The PDK used here is ASAP7 with modified .lib files: the timing, capacitance and power values were changed, while the .lef, .gds and wire RC files are unchanged. All results below are for the modified .lib, and differ from what the original PDK gives.

[config.mk]
export PLATFORM = asap7
export DESIGN_NAME = sar_result_fifo
export DESIGN_NICKNAME = d
export VERILOG_FILES = /design/src/rtl/sar_pkg.sv /design/src/rtl/sar_sync_fifo.sv /design/src/rtl/sar_result_fifo.sv
export SDC_FILE = /design/constraint.sdc
export NUM_CORES = 1
export LEC_CHECK = 0
export BUFFER_PORTS_ARGS = -buffer_cell BUFx3_ASAP7_75t_R
export CAP_MARGIN = 30
export CORE_MARGIN = 2.5
export CORE_UTILIZATION = 54
export CORNER = TC
export CTS_CLUSTER_DIAMETER = 5
export DETAILED_ROUTE_END_ITERATION = 7
export GPL_TIMING_DRIVEN = 0
export PLACE_DENSITY = 0.76
export SYNTH_ARGS = -nofsm -noshare
export SYNTH_HDL_FRONTEND = slang
export SYNTH_SLANG_ARGS = --single-unit
export TC_NLDM_LIB_FILES = /design/modified/asap7sc7p5t_AO_RVT_TT_nldm_211120.lib /design/modified/asap7sc7p5t_INVBUF_RVT_TT_nldm_220122.lib /design/modified/asap7sc7p5t_OA_RVT_TT_nldm_211120.lib /design/modified/asap7sc7p5t_SIMPLE_RVT_TT_nldm_211120.lib /design/modified/asap7sc7p5t_SEQ_RVT_TT_nldm_220123.lib
[constraint.sdc]
# times in ps, capacitances in fF
create_clock -name clk -period 530 [get_ports clk]
set_clock_uncertainty 20 [all_clocks]
set_input_delay 53 -clock clk [delete_from_list [all_inputs] [get_ports clk]]
set_output_delay 53 -clock clk [all_outputs]
set_load 2 [all_outputs]
[src/rtl/sar_pkg.sv]
// Shared constants and types for the SAR result path.
// Result word width, default FIFO depth and pointer-width helper.
package sar_pkg;

  localparam int SAR_ADC_BITS = 10;
  localparam int SAR_DEPTH    = 4;
  localparam int SAR_CNT_BITS = 16;

  typedef logic [SAR_ADC_BITS-1:0] sar_word_t;

  // Pointer carries one wrap bit above the index bits.
  function automatic int sar_ptr_w(input int depth);
    return $clog2(depth) + 1;
  endfunction

  localparam int SAR_PTR_W = sar_ptr_w(SAR_DEPTH);

endpackage

[src/rtl/sar_sync_fifo.sv]
// Generic synchronous FIFO with wrap-bit pointers.
// Head of queue is registered onto o_dout / o_valid.
module sar_sync_fifo
  import sar_pkg::*;
#(
  parameter int W     = SAR_ADC_BITS,
  parameter int DEPTH = SAR_DEPTH
) (
  input  logic         clk,
  input  logic         rst,
  input  logic         i_push,
  input  logic [W-1:0] i_din,
  input  logic         i_pop,
  output logic [W-1:0] o_dout,
  output logic         o_valid,
  output logic         o_full,
  output logic         o_empty
);

  localparam int PW = sar_ptr_w(DEPTH);
  localparam int AW = PW - 1;

  logic [W-1:0]  r_mem [DEPTH];
  logic [PW-1:0] r_wr;
  logic [PW-1:0] r_rd;
  logic [W-1:0]  r_dout;
  logic          r_valid;

  logic [PW-1:0] w_wr_n;
  logic [PW-1:0] w_rd_n;
  logic          w_push;
  logic          w_pop;
  logic          w_bypass;
  logic [W-1:0]  w_head_n;

  assign o_full  = (r_wr[AW] != r_rd[AW]) &&
                   (r_wr[AW-1:0] == r_rd[AW-1:0]);
  assign o_empty = (r_wr == r_rd);

  assign w_pop  = i_pop & ~o_empty;
  assign w_push = i_push & (~o_full | w_pop);
  assign w_wr_n = r_wr + PW'(w_push);
  assign w_rd_n = r_rd + PW'(w_pop);

  // The word being written this cycle may itself become the new head.
  assign w_bypass = w_push &&
                    (w_rd_n[AW-1:0] == r_wr[AW-1:0]);
  assign w_head_n = w_bypass ? i_din
                             : r_mem[w_rd_n[AW-1:0]];

  always_ff @(posedge clk) begin
    if (w_push && !rst)
      r_mem[r_wr[AW-1:0]] <= i_din;
  end

  always_ff @(posedge clk) begin
    if (rst) begin
      r_wr    <= '0;
      r_rd    <= '0;
      r_dout  <= '0;
      r_valid <= 1'b0;
    end else begin
      r_wr    <= w_wr_n;
      r_rd    <= w_rd_n;
      r_valid <= (w_wr_n != w_rd_n);
      if (w_wr_n != w_rd_n)
        r_dout <= w_head_n;
    end
  end

  assign o_dout  = r_dout;
  assign o_valid = r_valid;

endmodule

[src/rtl/sar_result_fifo.sv]
// Captures finished SAR words on creset rising edge into a result FIFO.
// Optional 4-sample averaging before the FIFO: define SAR_AVG4_EN.
module sar_result_fifo
  import sar_pkg::*;
#(
  parameter int ADC_BITS = SAR_ADC_BITS,
  parameter int DEPTH    = SAR_DEPTH,
  parameter int CNT_BITS = SAR_CNT_BITS
) (
  input  logic                clk,
  input  logic                rst,
  input  logic [ADC_BITS-1:0] clc_in,
  input  logic                creset_in,
  output logic [ADC_BITS-1:0] dout,
  output logic                dout_valid,
  input  logic                dout_ready,
  output logic                overflow,
  input  logic                clr_ovf,
  output logic [CNT_BITS-1:0] conv_count
);

  logic                r_creset_d;
  logic                r_overflow;
  logic [CNT_BITS-1:0] r_conv_count;

  logic                w_cap;
  logic                w_req;
  logic [ADC_BITS-1:0] w_word;
  logic                w_full;
  logic                w_empty;
  logic                w_pop;
  logic                w_push;
  logic                w_drop;

  assign w_cap = creset_in & ~r_creset_d;

`ifdef SAR_AVG4_EN
  localparam int SW = ADC_BITS + 2;

  logic [SW-1:0] r_acc;
  logic [1:0]    r_phase;
  logic [SW-1:0] w_sum;

  assign w_sum  = r_acc + SW'(clc_in);
  assign w_req  = w_cap & (r_phase == 2'd3);
  assign w_word = w_sum[SW-1:2];

  // Accumulator clears on the 4th capture whether or not it is accepted.
  always_ff @(posedge clk) begin
    if (rst) begin
      r_acc   <= '0;
      r_phase <= '0;
    end else if (w_cap) begin
      r_phase <= r_phase + 2'd1;
      r_acc   <= w_req ? '0 : w_sum;
    end
  end
`else
  assign w_req  = w_cap;
  assign w_word = clc_in;
`endif

  assign w_pop  = dout_valid & dout_ready & ~w_empty;
  assign w_push = w_req & (~w_full | w_pop);
  assign w_drop = w_req & w_full & ~w_pop;

  sar_sync_fifo #(
    .W     (ADC_BITS),
    .DEPTH (DEPTH)
  ) u_fifo (
    .clk     (clk),
    .rst     (rst),
    .i_push  (w_push),
    .i_din   (w_word),
    .i_pop   (w_pop),
    .o_dout  (dout),
    .o_valid (dout_valid),
    .o_full  (w_full),
    .o_empty (w_empty)
  );

  // Edge register resets high so a level held through reset is ignored.
  always_ff @(posedge clk) begin
    if (rst) begin
      r_creset_d   <= 1'b1;
      r_overflow   <= 1'b0;
      r_conv_count <= '0;
    end else begin
      r_creset_d <= creset_in;
      if (w_drop)
        r_overflow <= 1'b1;
      else if (clr_ovf)
        r_overflow <= 1'b0;
      if (w_push)
        r_conv_count <= r_conv_count + CNT_BITS'(1);
    end
  end

  assign overflow   = r_overflow;
  assign conv_count = r_conv_count;

endmodule

[asap7_excerpts/config.mk]
# Some lines of asap7/config.mk
# The design's config.mk overrides what is set with ?=.
export DONT_USE_CELLS          = *x1p*_ASAP7* *xp*_ASAP7*
export DONT_USE_CELLS          += SDF* ICG*
export MIN_ROUTING_LAYER       ?= M2
export MIN_CLK_ROUTING_LAYER   ?= M4
export MAX_ROUTING_LAYER       ?= M7
[asap7_excerpts/tech.lef]
# Some lines of asap7/lef/asap7_tech_1x_201209.lef
LAYER M1
  TYPE ROUTING ;
  DIRECTION VERTICAL ;
  PITCH 0.036 ;
  WIDTH 0.018 ;
END M1
LAYER M2
  TYPE ROUTING ;
  DIRECTION HORIZONTAL ;
  WIDTH 0.018 ;
  PITCH 0.045 0.036 ;
END M2
LAYER M3
  TYPE ROUTING ;
  DIRECTION VERTICAL ;
  PITCH 0.036 ;
  WIDTH 0.018 ;
END M3
LAYER M4
  TYPE ROUTING ;
  DIRECTION HORIZONTAL ;
  PITCH 0.048 ;
  WIDTH 0.024 ;
END M4
LAYER M5
  TYPE ROUTING ;
  DIRECTION VERTICAL ;
  PITCH 0.048 ;
  WIDTH 0.024 ;
END M5
LAYER M6
  TYPE ROUTING ;
  DIRECTION HORIZONTAL ;
  PITCH 0.064 ;
  WIDTH 0.032 ;
END M6
LAYER M7
  TYPE ROUTING ;
  DIRECTION VERTICAL ;
  PITCH 0.064 ;
  WIDTH 0.032 ;
  TYPE ROUTING ;
  DIRECTION VERTICAL ;
END M7
# Some lines of asap7/lef/asap7sc7p5t_28_R_1x_220121a.lef
SITE asap7sc7p5t
  CLASS CORE ;
  SIZE 0.054 BY 0.270 ;
END asap7sc7p5t
[asap7_excerpts/setRC.tcl]
# Some lines of asap7/setRC.tcl
# kohm/um and fF/um, for estimates until the routed wires are extracted.
set_layer_rc -layer M2 -resistance 4.62311E-02 -capacitance 1.84542E-01
set_layer_rc -layer M3 -resistance 3.63251E-02 -capacitance 1.53955E-01
set_layer_rc -layer M4 -resistance 2.03083E-02 -capacitance 1.89434E-01
set_layer_rc -layer M5 -resistance 1.93005E-02 -capacitance 1.71593E-01
set_layer_rc -layer M6 -resistance 1.18619E-02 -capacitance 1.76146E-01
set_layer_rc -layer M7 -resistance 1.25311E-02 -capacitance 1.47030E-01
set_wire_rc -signal -resistance 3.23151E-02 -capacitance 1.73323E-01
set_wire_rc -clock -resistance 5.13971E-02 -capacitance 1.44549E-01
[asap7_excerpts/modified/cells.lib]
/* modified .lib (not the original values) */
/* Excerpt of the modified library that the flow read. It holds, for a selection of cell families,
   the type with the most instances after synthesis of the first run. Some cells of the worst setup
   path after synthesis of the first run are included. Delay tables are given for some arcs of that
   path, cut to the rows and columns near its slews and loads. Of an arc's conditions, only those
   that set its delay on the path are kept. The other tables are samples, cut to their first index
   points. Units and nominal conditions, the same in each file, are given once. Everything else is
   left out. */
/* /design/modified/asap7sc7p5t_AO_RVT_TT_nldm_211120.lib (modified) */
library (asap7sc7p5t_AO_RVT_TT_nldm_211120) {
  delay_model : table_lookup;
  capacitive_load_unit (1,ff);
  leakage_power_unit : "1pW";
  time_unit : "1ps";
  voltage_unit : "1V";
  input_threshold_pct_fall : 50;
  input_threshold_pct_rise : 50;
  nom_voltage : 0.7;
  output_threshold_pct_fall : 50;
  output_threshold_pct_rise : 50;
  slew_lower_threshold_pct_fall : 10;
  slew_lower_threshold_pct_rise : 10;
  slew_upper_threshold_pct_fall : 90;
  slew_upper_threshold_pct_rise : 90;
  lu_table_template (delay_template_7x7_x1) {
    variable_1 : input_net_transition;
    variable_2 : total_output_net_capacitance;
  }
  power_lut_template (power_template_7x7_x1) {
    variable_1 : input_transition_time;
    variable_2 : total_output_net_capacitance;
  }
  cell (AO21x1_ASAP7_75t_R) {
    area : 0.08748;
    leakage_power () {
      value : 139.533;
    }
    pin (Y) {
      direction : output;
      function : "(A1 * A2) + (B)";
      timing () {
        related_pin : "A1";
        timing_sense : positive_unate;
        timing_type : combinational;
        cell_rise (delay_template_7x7_x1) {
          index_1 ("5, 10");
          index_2 ("0.72, 1.44, 2.88");
          values ( \
            "22.5502, 26.9762, 35.0188", \
            "24.0486, 28.4725, 36.5076" \
          );
        }
      }
      internal_power () {
        related_pin : "B";
        when : "(!A1 * !A2)";
        rise_power (power_template_7x7_x1) {
          index_1 ("5, 10, 20");
          index_2 ("0.72, 1.44, 2.88");
          values ( \
            "0.100061, 0.104075, 0.107361", \
            "0.0959429, 0.0997296, 0.103136", \
            "0.0919076, 0.0950991, 0.099398" \
          );
        }
      }
    }
    pin (A1) {
      direction : input;
      capacitance : 0.494862;
    }
    pin (A2) {
      direction : input;
      capacitance : 0.507318;
    }
    pin (B) {
      direction : input;
      capacitance : 0.507956;
    }
  }
}
/* /design/modified/asap7sc7p5t_INVBUF_RVT_TT_nldm_220122.lib (modified) */
library (asap7sc7p5t_INVBUF_RVT_TT_nldm_211120) {
  lu_table_template (delay_template_7x7_x1) {
    variable_1 : input_net_transition;
    variable_2 : total_output_net_capacitance;
  }
  cell (BUFx2_ASAP7_75t_R) {
    area : 0.0729;
    leakage_power () {
      value : 125.512;
    }
    pin (Y) {
      direction : output;
      function : "A";
    }
    pin (A) {
      direction : input;
      capacitance : 0.496879;
    }
  }
  cell (BUFx3_ASAP7_75t_R) {
    area : 0.08748;
    pin (Y) {
      direction : output;
      function : "A";
      timing () {
        related_pin : "A";
        timing_sense : positive_unate;
        timing_type : combinational;
        cell_fall (delay_template_7x7_x1) {
          index_1 ("10, 20");
          index_2 ("1.44, 2.88");
          values ( \
            "29.6993, 33.3176", \
            "35.6765, 39.263" \
          );
        }
      }
    }
    pin (A) {
      direction : input;
      capacitance : 0.585519;
    }
  }
  cell (INVx1_ASAP7_75t_R) {
    area : 0.04374;
    leakage_power () {
      value : 65.4833;
    }
    pin (Y) {
      direction : output;
      function : "!A";
      timing () {
        related_pin : "A";
        timing_sense : negative_unate;
        timing_type : combinational;
        cell_rise (delay_template_7x7_x1) {
          index_1 ("5, 10, 20");
          index_2 ("0.72, 1.44, 2.88");
          values ( \
            "7.25251, 10.3333, 16.3543", \
            "9.13433, 12.1967, 18.1785", \
            "12.1729, 16.032, 22.2228" \
          );
        }
      }
    }
    pin (A) {
      direction : input;
      capacitance : 0.570334;
    }
  }
}
/* /design/modified/asap7sc7p5t_OA_RVT_TT_nldm_211120.lib (modified) */
library (asap7sc7p5t_OA_RVT_TT_nldm_211120) {
  lu_table_template (delay_template_7x7_x1) {
    variable_1 : input_net_transition;
    variable_2 : total_output_net_capacitance;
  }
  cell (OA211x2_ASAP7_75t_R) {
    area : 0.11664;
    pin (Y) {
      direction : output;
      function : "(A1 * B * C) + (A2 * B * C)";
      timing () {
        related_pin : "B";
        timing_sense : positive_unate;
        timing_type : combinational;
        when : "(A1 * A2 * C)";
        cell_fall (delay_template_7x7_x1) {
          index_1 ("5, 10, 20, 40");
          index_2 ("1.44, 2.88, 5.76");
          values ( \
            "43.1607, 48.0919, 55.9985", \
            "45.3075, 50.2801, 58.14", \
            "49.367, 54.3156, 62.2288", \
            "58.7052, 63.5883, 71.5641" \
          );
        }
      }
    }
    pin (A1) {
      direction : input;
      capacitance : 0.458806;
    }
    pin (A2) {
      direction : input;
      capacitance : 0.485894;
    }
    pin (B) {
      direction : input;
      capacitance : 0.370183;
    }
    pin (C) {
      direction : input;
      capacitance : 0.380187;
    }
  }
  cell (OA21x2_ASAP7_75t_R) {
    area : 0.10206;
    leakage_power () {
      value : 199.161;
    }
    pin (Y) {
      direction : output;
      function : "(A1 * B) + (A2 * B)";
    }
    pin (A1) {
      direction : input;
      capacitance : 0.521403;
    }
    pin (A2) {
      direction : input;
      capacitance : 0.549798;
    }
    pin (B) {
      direction : input;
      capacitance : 0.538295;
    }
  }
}
/* /design/modified/asap7sc7p5t_SIMPLE_RVT_TT_nldm_211120.lib (modified) */
library (asap7sc7p5t_SIMPLE_RVT_TT_nldm_211120) {
  lu_table_template (delay_template_7x7_x1) {
    variable_1 : input_net_transition;
    variable_2 : total_output_net_capacitance;
  }
  power_lut_template (power_template_7x7_x1) {
    variable_1 : input_transition_time;
    variable_2 : total_output_net_capacitance;
  }
  cell (AND3x1_ASAP7_75t_R) {
    area : 0.08748;
    leakage_power () {
      value : 136.026;
    }
    pin (Y) {
      direction : output;
      function : "(A * B * C)";
      timing () {
        related_pin : "B";
        timing_sense : positive_unate;
        timing_type : combinational;
        cell_rise (delay_template_7x7_x1) {
          index_1 ("20, 40, 80");
          index_2 ("1.44, 2.88");
          values ( \
            "53.2409, 64.6459", \
            "60.3586, 71.9374", \
            "70.7359, 82.5321" \
          );
        }
      }
    }
    pin (A) {
      direction : input;
      capacitance : 0.524882;
    }
    pin (B) {
      direction : input;
      capacitance : 0.492183;
    }
    pin (C) {
      direction : input;
      capacitance : 0.491538;
    }
  }
  cell (NAND2x1_ASAP7_75t_R) {
    area : 0.08748;
    leakage_power () {
      value : 170.61;
    }
    pin (Y) {
      direction : output;
      function : "(!A) + (!B)";
    }
    pin (A) {
      direction : input;
      capacitance : 0.722834;
    }
    pin (B) {
      direction : input;
      capacitance : 0.722942;
    }
  }
  cell (NAND3x1_ASAP7_75t_R) {
    area : 0.16038;
    pin (Y) {
      direction : output;
      function : "(!A) + (!B) + (!C)";
      timing () {
        related_pin : "B";
        timing_sense : negative_unate;
        timing_type : combinational;
        cell_rise (delay_template_7x7_x1) {
          index_1 ("20, 40, 80, 160");
          index_2 ("1.44, 2.88, 5.76");
          values ( \
            "25.5403, 32.8043, 47.1165", \
            "34.0671, 42.0603, 56.4494", \
            "46.5712, 57.4543, 74.9036", \
            "64.6805, 79.2489, 103.24" \
          );
        }
      }
    }
    pin (A) {
      direction : input;
      capacitance : 0.944313;
    }
    pin (B) {
      direction : input;
      capacitance : 0.920041;
    }
    pin (C) {
      direction : input;
      capacitance : 0.88184;
    }
  }
  cell (NOR2x1_ASAP7_75t_R) {
    area : 0.08748;
    leakage_power () {
      value : 105.861;
    }
    pin (Y) {
      direction : output;
      function : "(!A * !B)";
      timing () {
        related_pin : "A";
        timing_sense : negative_unate;
        timing_type : combinational;
        cell_rise (delay_template_7x7_x1) {
          index_1 ("5, 10, 20");
          index_2 ("0.72, 1.44");
          values ( \
            "11.3003, 14.7164", \
            "13.1311, 16.5741", \
            "16.0377, 19.869" \
          );
        }
      }
      internal_power () {
        related_pin : "B";
        rise_power (power_template_7x7_x1) {
          index_1 ("5, 10");
          index_2 ("0.72, 1.44");
          values ( \
            "0.2258, 0.230225", \
            "0.218641, 0.225451" \
          );
        }
      }
    }
    pin (A) {
      direction : input;
      capacitance : 1.00136;
    }
    pin (B) {
      direction : input;
      capacitance : 1.01718;
    }
  }
  cell (OR4x1_ASAP7_75t_R) {
    area : 0.10206;
    leakage_power () {
      value : 98.5979;
    }
    pin (Y) {
      direction : output;
      function : "(A) + (B) + (C) + (D)";
      timing () {
        related_pin : "C";
        timing_sense : positive_unate;
        timing_type : combinational;
        cell_fall (delay_template_7x7_x1) {
          index_1 ("20, 40, 80");
          index_2 ("0.72, 1.44");
          values ( \
            "56.6134, 62.5379", \
            "62.2079, 68.1135", \
            "70.9118, 77.0811" \
          );
        }
      }
    }
    pin (A) {
      direction : input;
      capacitance : 0.465016;
    }
    pin (B) {
      direction : input;
      capacitance : 0.430447;
    }
    pin (C) {
      direction : input;
      capacitance : 0.427266;
    }
    pin (D) {
      direction : input;
      capacitance : 0.442441;
    }
  }
  cell (XNOR2x2_ASAP7_75t_R) {
    area : 0.16038;
    leakage_power () {
      value : 399.748;
    }
    pin (Y) {
      direction : output;
      function : "(A * B) + (!A * !B)";
      timing () {
        related_pin : "B";
        timing_sense : positive_unate;
        timing_type : combinational;
        when : "A";
        cell_fall (delay_template_7x7_x1) {
          index_1 ("10, 20, 40, 80");
          index_2 ("1.44, 2.88");
          values ( \
            "49.8554, 56.4468", \
            "54.2757, 60.8785", \
            "62.6883, 69.2732", \
            "75.7655, 82.7179" \
          );
        }
      }
      timing () {
        related_pin : "B";
        timing_sense : negative_unate;
        timing_type : combinational;
        when : "!A";
        cell_fall (delay_template_7x7_x1) {
          index_1 ("10, 20, 40, 80, 160");
          index_2 ("1.44, 2.88");
          values ( \
            "64.8158, 71.4052", \
            "69.5935, 76.2271", \
            "76.7345, 83.3593", \
            "86.9798, 93.5567", \
            "101.376, 107.978" \
          );
        }
      }
    }
    pin (A) {
      direction : input;
      capacitance : 0.671132;
    }
    pin (B) {
      direction : input;
      capacitance : 0.64884;
    }
  }
}
/* /design/modified/asap7sc7p5t_SEQ_RVT_TT_nldm_220123.lib (modified) */
library (asap7sc7p5t_SEQ_RVT_TT_nldm_220123) {
  lu_table_template (delay_template_7x7) {
    variable_1 : input_net_transition;
    variable_2 : total_output_net_capacitance;
  }
  power_lut_template (passive_power_template_7x1) {
    variable_1 : input_transition_time;
  }
  cell (DFFHQNx1_ASAP7_75t_R) {
    area : 0.2916;
    leakage_power () {
      value : 199.871;
    }
    pin (QN) {
      direction : output;
      function : "IQN";
      timing () {
        related_pin : "CLK";
        timing_sense : non_unate;
        timing_type : rising_edge;
        cell_fall (delay_template_7x7) {
          index_1 ("5, 10");
          index_2 ("0.72, 1.44");
          values ( \
            "54.9298, 61.2612", \
            "57.0337, 63.3635" \
          );
        }
      }
    }
    pin (CLK) {
      direction : input;
      capacitance : 0.313326;
      internal_power () {
        when : "(!D * !QN)";
        fall_power (passive_power_template_7x1) {
          index_1 ("5, 10");
          values ( \
            "0.499238, 0.496252" \
          );
        }
      }
    }
    pin (D) {
      direction : input;
      capacitance : 0.368823;
    }
    ff (IQN,IQNN) {
      clocked_on : "CLK";
      next_state : "!D";
    }
  }
}
Results with the modified .lib:
; Cells and area after synthesis of the first run, for the excerpt's cell types
[synth_cells_by_type]
columns = cell, n, area_um2
row1 = DFFHQNx1, 75, 21.870
row2 = NOR2x1, 50, 4.374
row3 = AO21x1, 48, 4.199
row4 = AND3x1, 37, 3.237
row5 = INVx1, 36, 1.575
row6 = BUFx2, 22, 1.604
row7 = NAND2x1, 18, 1.575
row8 = XNOR2x2, 13, 2.085
row9 = OR4x1, 13, 1.327
row10 = OA21x2, 9, 0.919
row11 = BUFx3, 7, 0.612
row12 = OA211x2, 6, 0.700
row13 = NAND3x1, 1, 0.160
row14 = other types (20), 103, 13.064
row15 = total, 438, 57.299

; Slew, load and delay along the worst setup path after synthesis of the first run
; Ideal clock, no wire load.
[synth_launch]
path_type = flip-flop to flip-flop
launch_clk_at_ps = 0.0
[synth_path_arcs]
columns = cell, pins, edges, input_transition_ps, fanout, load_fF, cell_delay_ps
row1 = DFFHQNx1, CLK -> QN, rise -> fall, 0.0, 1, 1.12, 56.3
row2 = BUFx6f, A -> Y, fall -> fall, 26.8, 10, 5.43, 41.0
row3 = XNOR2x1, B -> Y, fall -> fall, 18.4, 5, 3.42, 55.6
row4 = NAND3x1, B -> Y, fall -> rise, 60.2, 3, 1.90, 43.4
row5 = AND3x1, B -> Y, rise -> rise, 45.5, 3, 1.80, 64.7
row6 = XNOR2x2, B -> Y, rise -> fall, 40.1, 1, 0.58, 72.8
row7 = XNOR2x2, B -> Y, fall -> fall, 16.8, 2, 2.40, 57.2
row8 = BUFx6f, A -> Y, fall -> fall, 27.7, 10, 6.71, 42.9
row9 = OR4x1, C -> Y, fall -> fall, 20.7, 1, 0.36, 53.9
row10 = OA211x2, B -> Y, fall -> fall, 16.9, 1, 0.59, 45.2
row11 = BUFx3, A -> Y, fall -> fall, 15.6, 1, 0.37, 30.3
[synth_path_end]
arrival_ps = 563.4
t_required_ps = 502.8
path_slack_ps = -60.7

Results with the modified .lib:
==> results.json, run 1 <==
{
  "outcome": "finished with violations",
  "failed_checks": "negative setup slack",
  "worstPathArrival_ps": 654,
  "ioPinCount": 43,
  "final_hold_viol_count": 0,
  "ant_nets": 0,
  "drc": 0,
  "firstDrtPassIters": 4,
  "finalSetupTns_ps": -742,
  "clkTransAtPathRegs_ps": 43,
  "antenna_cells": 0,
  "initial_core_util_pct": 55.9,
  "internal_power_mw": 0.241,
  "port_buffers": 41,
  "area_growth_pct": 24.3,
  "synthCells": 438,
  "tritoncts": "done",
  "drt-initial-drc-count": 107,
  "synth_ff_type": "DFFHQNx1",
  "max-cap-violations": 0,
  "grt_pass1_vias": 4088,
  "clkSinkCount": 75,
  "fin_nets": 560,
  "cts_buffer_depth": 2,
  "clockPowerShare_pct": 25.2,
  "layout_commonest_cell": "DFFHQNx1",
  "netlist_area_um2": 57.3,
  "hp-start": "clc_in[9]",
  "p_per_area_nw_per_um2": 4510,
  "row_count": 37,
  "vias_per_cell": 7.26,
  "place_congestion": 0.586,
  "switchingPower_mw": 0.0803,
  "r2r-start": "u_fifo.r_rd[0]$_SDFF_PP0_",
  "avgSynthCellArea_um2": 0.131,
  "vias": 4524,
  "overflow": 0,
  "yosysWarnings": 1,
  "period_share_pct": 110,
  "power_mw": 0.321,
  "syn_nets": 453,
  "fmax_mhz": 1720,
  "sw_frac_of_total_pct": 25.0,
  "cp_max_fo": 6,
  "synth_async_sr_flop_share_pct": 0,
  "worst_slew_pin_slew_ps": 101,
  "timing.rr.end": "u_fifo.o_dout[8]$_SDFFE_PP0P_",
  "rsz0062_at_grt": "true",
  "start_kind": "register",
  "drive_above_1_share_pct": 39.9,
  "ys_types": 33,
  "min_path_cells": 5,
  "grt_usage_pct": 6.86,
  "chipHeight_um": 15.3,
  "synth_seq_cells": 75,
  "root_buffer": "BUFx2",
  "grt_first_pass_wirelength_mm": 2.05,
  "clk_latency_ps": 111,
  "endpoint_kind": "register",
  "path_class": "register to register",
  "power_frac_comb_pct": 19.7,
  "finalSetupViolCount": 44,
  "die_w_um": 15.3,
  "ir_drop_v": 0.00278,
  "dp_hpwl_um": 892,
  "holdWs_ps": 14.5,
  "reg2reg_depth": 10,
  "share_seq_of_total_power_pct": 55.1,
  "htreeDepth": 3,
  "ys_seq_area_share_pct": 38.2,
  "drv_slew": 0,
  "regToRegSetupSlack_ps": -52,
  "grt_max_degree": 20,
  "hold_path.class": "primary input to register",
  "worst_slack_ps": -51.7,
  "wl_per_cell_um": 2.22,
  "p_leak_nw": 82.2,
  "cp.required_ps": 602,
  "coreArea_um2": 102,
  "die_area_um2": 234,
  "cts_buffers": 9,
  "place_ws_ps": -100,
  "final.min_clock_period_ps": 582,
  "totalWireLength_mm": 1.38,
  "relSlewSlack_pct": 68.4,
  "min_to": "u_fifo.o_dout[9]$_SDFFE_PP0P_",
  "layout_common_cells": "DFFHQNx1, BUFx3, NOR2x1"
}
-- per-layer routing --
metal / vias to the layer above / track usage, % / routed length, um
M1: 1730 / - / -
M2: 2438 / 14.0 / 471
M3: 313 / 14.5 / 700
M4: 43 / 3.02 / 178
M5: 0 / 1.59 / 33
M6: 0 / 0 / 0
M7: - / 0 / 0
-- critical path, cell delays in order, from the launching register on --
cell	delay (ps)
DFFHQNx1	72
BUFx6f	41
XNOR2x1	56
NAND3x1	51
AND3x4	65
XNOR2x2	67
XNOR2x2	57
BUFx6f	38
NOR3x2	22
BUFx6f	41
OA211x2	35
-- area by class of cell --
| type | instances | area (um2) |
|---|---|---|
| plain buffers | 27 | 2.86 |
| clock buffers | 15 | 1.36 |
| fillers | 534 | 31.3 |
| inverters | 36 | 1.57 |
| multi-input cells | 294 | 31.8 |
| flip-flops and latches | 75 | 21.9 |
| well taps | 74 | 2.16 |
| repair buffers | 102 | 9.59 |
-- worst max path at each step --
| stage | startpoint | to | slack, ps |
|---|---|---|---|
| 5_1_grt | u_fifo.r_rd[0]$_SDFF_PP0_ | u_fifo.o_dout[0]$_SDFFE_PP0P_ | -65 |
| 3_5_place_dp | u_fifo.r_wr[0]$_SDFF_PP0_ | u_fifo.o_dout[8]$_SDFFE_PP0P_ | -100 |
| 2_1_floorplan | u_fifo.r_rd[0]$_SDFF_PP0_ | u_fifo.o_dout[5]$_SDFFE_PP0P_ | -61 |
| 3_3_place_gp | u_fifo.r_wr[0]$_SDFF_PP0_ | u_fifo.o_dout[5]$_SDFFE_PP0P_ | -96 |
| 4_1_cts | u_fifo.r_rd[0]$_SDFF_PP0_ | u_fifo.o_dout[0]$_SDFFE_PP0P_ | -59 |
| 6_report | u_fifo.r_rd[0]$_SDFF_PP0_ | u_fifo.o_dout[8]$_SDFFE_PP0P_ | -52 |
-- power by group through the flow --
stage / clock network [mW] / logic [mW] / registers [mW]
5_1_grt: 0.0860 / 0.0662 / 0.178
3_5_place_dp: 0 / 0.0579 / 0.183
3_3_place_gp: 0 / 0.0571 / 0.183
6_report: 0.0809 / 0.0634 / 0.177
4_1_cts: 0.0810 / 0.0613 / 0.177
2_1_floorplan: 0 / 0.0465 / 0.182
-- registers in the layout (all words and copies together), names as in the netlist --
signal,flops
u_fifo.r_rd,3
conv_count,16
overflow,1
u_fifo.r_mem,40
u_fifo.o_dout,10
r_creset_d,1
u_fifo.o_valid,1
u_fifo.r_wr,3
-- Yosys cell counts (all sizes together), types with 8 or more instances --
cell type | number | area share (%)
AND2 | 22 | 3.6
AND3 | 38 | 5.8
AO21 | 49 | 7.5
AO221 | 8 | 2.0
AO32 | 12 | 2.4
BUF | 33 | 4.9
DFFHQN | 75 | 38
INV | 36 | 2.7
NAND2 | 18 | 2.7
NOR2 | 50 | 7.6
OA21 | 9 | 1.6
OR3 | 8 | 1.2
OR4 | 14 | 2.5
XNOR2 | 17 | 4.9
-- timing repair --
| action | CTS | global route |
|---|---|---|
| cloned | 4 | 6 |
| hold buffers | 26 | 0 |
| gates resized for setup | 33 | 31 |
| pin swaps | 13 | 8 |
| endpoints found under the hold margin | 52 | 0 |
| endpoints found under the setup margin | 60 | 64 |
| setup buffers | 18 | 7 |
-- metrics by stage --
| step | utilization [%] | cell area [um2] | instances |
|---|---|---|---|
| after floorplan | - | 57.5 | 438 |
| after global placement | 61.7 | 63.2 | 553 |
| after detailed placement | 61.7 | 63.2 | 553 |
| after CTS | 67.4 | 69.1 | 611 |
| after global routing | 69.5 | 71.2 | 623 |
| final | 69.5 | 71.2 | 623 |
-- cell families after synthesis --
group	share of synthesized area [%]
compound gates	21.4
xor+xnor	5.42
buf+inv	7.63
flops	38.2
simple gates	27.4
Note: power is estimated with default switching activity, not from simulation.
==> run 2, diff against run 1 <==
--- a/config.mk
+++ b/config.mk
@@ -8,12 +8,12 @@
 export BUFFER_PORTS_ARGS = -buffer_cell BUFx3_ASAP7_75t_R
 export CAP_MARGIN = 30
 export CORE_MARGIN = 2.5
-export CORE_UTILIZATION = 54
+export CORE_UTILIZATION = 62
 export CORNER = TC
 export CTS_CLUSTER_DIAMETER = 5
 export DETAILED_ROUTE_END_ITERATION = 7
 export GPL_TIMING_DRIVEN = 0
-export PLACE_DENSITY = 0.76
+export PLACE_DENSITY = 0.83
 export SYNTH_ARGS = -nofsm -noshare
 export SYNTH_HDL_FRONTEND = slang
 export SYNTH_SLANG_ARGS = --single-unit
==> constraint.sdc (replaced) <==
# times in ps, capacitances in fF
create_clock -name clk -period 730 [get_ports clk]
set_clock_uncertainty 20 [all_clocks]
set_input_delay 73 -clock clk [delete_from_list [all_inputs] [get_ports clk]]
set_output_delay 73 -clock clk [all_outputs]
set_load 2 [all_outputs]
Results with the modified .lib:
==> run 2 against run 1 <==
Effect of this change:
- the run now ends clean
- utilization is 5.3 points higher
- non-clock buffer count is 39 lower
- global-route usage is 0.30 points higher
- critical endpoint is now u_fifo.o_dout[7]$_SDFFE_PP0P_
- largest cell class unchanged
==> results.json, run 2 (synthesized netlist as in run 1, its figures left out) <==
{
  "instances_no_fill": 579,
  "p_leak_nw": 70.0,
  "row_count": 34,
  "seqCellArea_um2": 21.9,
  "fmax_mhz": 1550,
  "worstPathArrival_ps": 735,
  "postCtsSetupRepairBufs": 0,
  "drt-initial-drc-count": 81,
  "vias": 4279,
  "wl_per_cell_um": 2.18,
  "ctsResizeCount": 0,
  "grt_max_degree": 13,
  "dp_cells": 547,
  "layout_common_cells": "DFFHQNx1, NOR2x1, BUFx2, AO21x1, BUFx3",
  "cp_max_fo": 10,
  "grt_pass1_vias": 3914,
  "final_hold_viol_count": 0,
  "clk_latency_ps": 110,
  "vias_per_cell": 7.39,
  "place_congestion": 0.589,
  "cts_buffers": 9,
  "chipHeight_um": 14.6,
  "dp_hpwl_um": 882,
  "endpoint_kind": "register",
  "grt_first_pass_wirelength_mm": 1.96,
  "drive_above_1_share_pct": 33.9,
  "clkTransAtPathRegs_ps": 52,
  "die_area_um2": 214,
  "worst_slew_pin_slew_ps": 108,
  "area_growth_pct": 14.5,
  "cts_buffer_depth": 2,
  "drv_slew": 0,
  "period_share_pct": 88.4,
  "finalSetupTns_ps": 0,
  "firstDrtPassIters": 4,
  "ioPinCount": 43,
  "initial_core_util_pct": 65.3,
  "drc": 0,
  "multiInputGateArea_um2": 31.1,
  "relSlewSlack_pct": 66.4,
  "final_area_um2": 65.6,
  "finalSetupViolCount": 0,
  "hold_path.class": "primary input to register",
  "ant_nets": 0,
  "place_area_um2": 62.9,
  "fillers": 452,
  "htreeDepth": 3,
  "path_class": "register to register",
  "grt_usage_pct": 7.16,
  "coreArea_um2": 87.7,
  "overflow": 0,
  "max-cap-violations": 0,
  "largest_register_ffs": 40,
  "start_kind": "register",
  "cp.required_ps": 819,
  "fin_nets": 521,
  "p_per_area_nw_per_um2": 3610,
  "die_w_um": 14.6,
  "final.min_clock_period_ps": 645,
  "layout_commonest_cell": "DFFHQNx1",
  "ir_drop_v": 0.00132,
  "port_buffers": 41,
  "antenna_cells": 0,
  "clkSinkCount": 75,
  "root_buffer": "BUFx2",
  "tritoncts": "done",
  "rsz0062_at_grt": "false",
  "outcome": "finished clean",
  "totalWireLength_mm": 1.26
}
-- run 2: layout make-up --
| class | instances | share of cell area [%] |
|---|---|---|
| Clock buffer | 15 | 2.27 |
| Multi-Input combinational cell | 294 | 47.3 |
| Tap cell | 68 | 3.02 |
| Sequential cell | 75 | 33.3 |
| Timing Repair Buffer | 57 | 7.25 |
| Buffer | 33 | 4.27 |
| Inverter | 36 | 2.40 |
| Clock inverter | 1 | 0.111 |
-- run 2: path summary, 6_finish.rpt --
check	startpoint	to	slack, ps	cells past startpoint
min	clc_in[8]	u_fifo.r_mem[3][8]$_DFFE_PP_	4	3
max	u_fifo.r_rd[0]$_SDFF_PP0_	u_fifo.o_dout[7]$_SDFFE_PP0P_	85	10
min reg2reg	u_fifo.o_dout[2]$_SDFFE_PP0P_	u_fifo.o_dout[2]$_SDFFE_PP0P_	55	1
max reg2reg	u_fifo.r_rd[0]$_SDFF_PP0_	u_fifo.o_dout[7]$_SDFFE_PP0P_	85	10
-- run 2: stage by stage --
stage / setup WS (ps) / power, mW / hold WS, ps / utilization [%]
floorplan: 139 / 0.166 / 53.4 / -
global placement: 101 / 0.175 / 56.7 / 71.7
detailed placement: 95.5 / 0.175 / 55.1 / 71.7
CTS: 87.1 / 0.236 / 3.00 / 74.4
global route: 70.5 / 0.243 / 0.104 / 74.8
finish: 84.6 / 0.237 / 4.00 / 74.8
-- run 2: worst max-delay path, cell delays in order (launching register included) --
cell and delay [ps]:
DFFHQNx1 74, BUFx6f 43, XNOR2x1 62, NAND3x1 49
AND3x1 74, XNOR2x2 63, XNOR2x2 76, BUFx6f 47
OR4x1 57, OA211x2 47, BUFx3 31
-- run 2: repair_timing --
action                                 CTS  global route
endpoints found under the hold margin   41             4
setup endpoints to repair                0             0
hold buffers                            12             4
-- run 2: report_power, final --
part	total, mW	leakage (nW)	switching [mW]	internal (mW)
logic	0.0438	53.9	0.0181	0.0256
clock network	0.0645	1.70	0.0335	0.0310
registers	0.128	14.4	0.00782	0.120
-- run 2: layer usage --
layer	up-vias	wire length, um	GRT usage [%]
M7	-	0	0
M6	0	0	0
M5	0	29	2.06
M4	37	165	2.95
M3	292	619	14.5
M2	2299	445	15.1
M1	1651	-	-
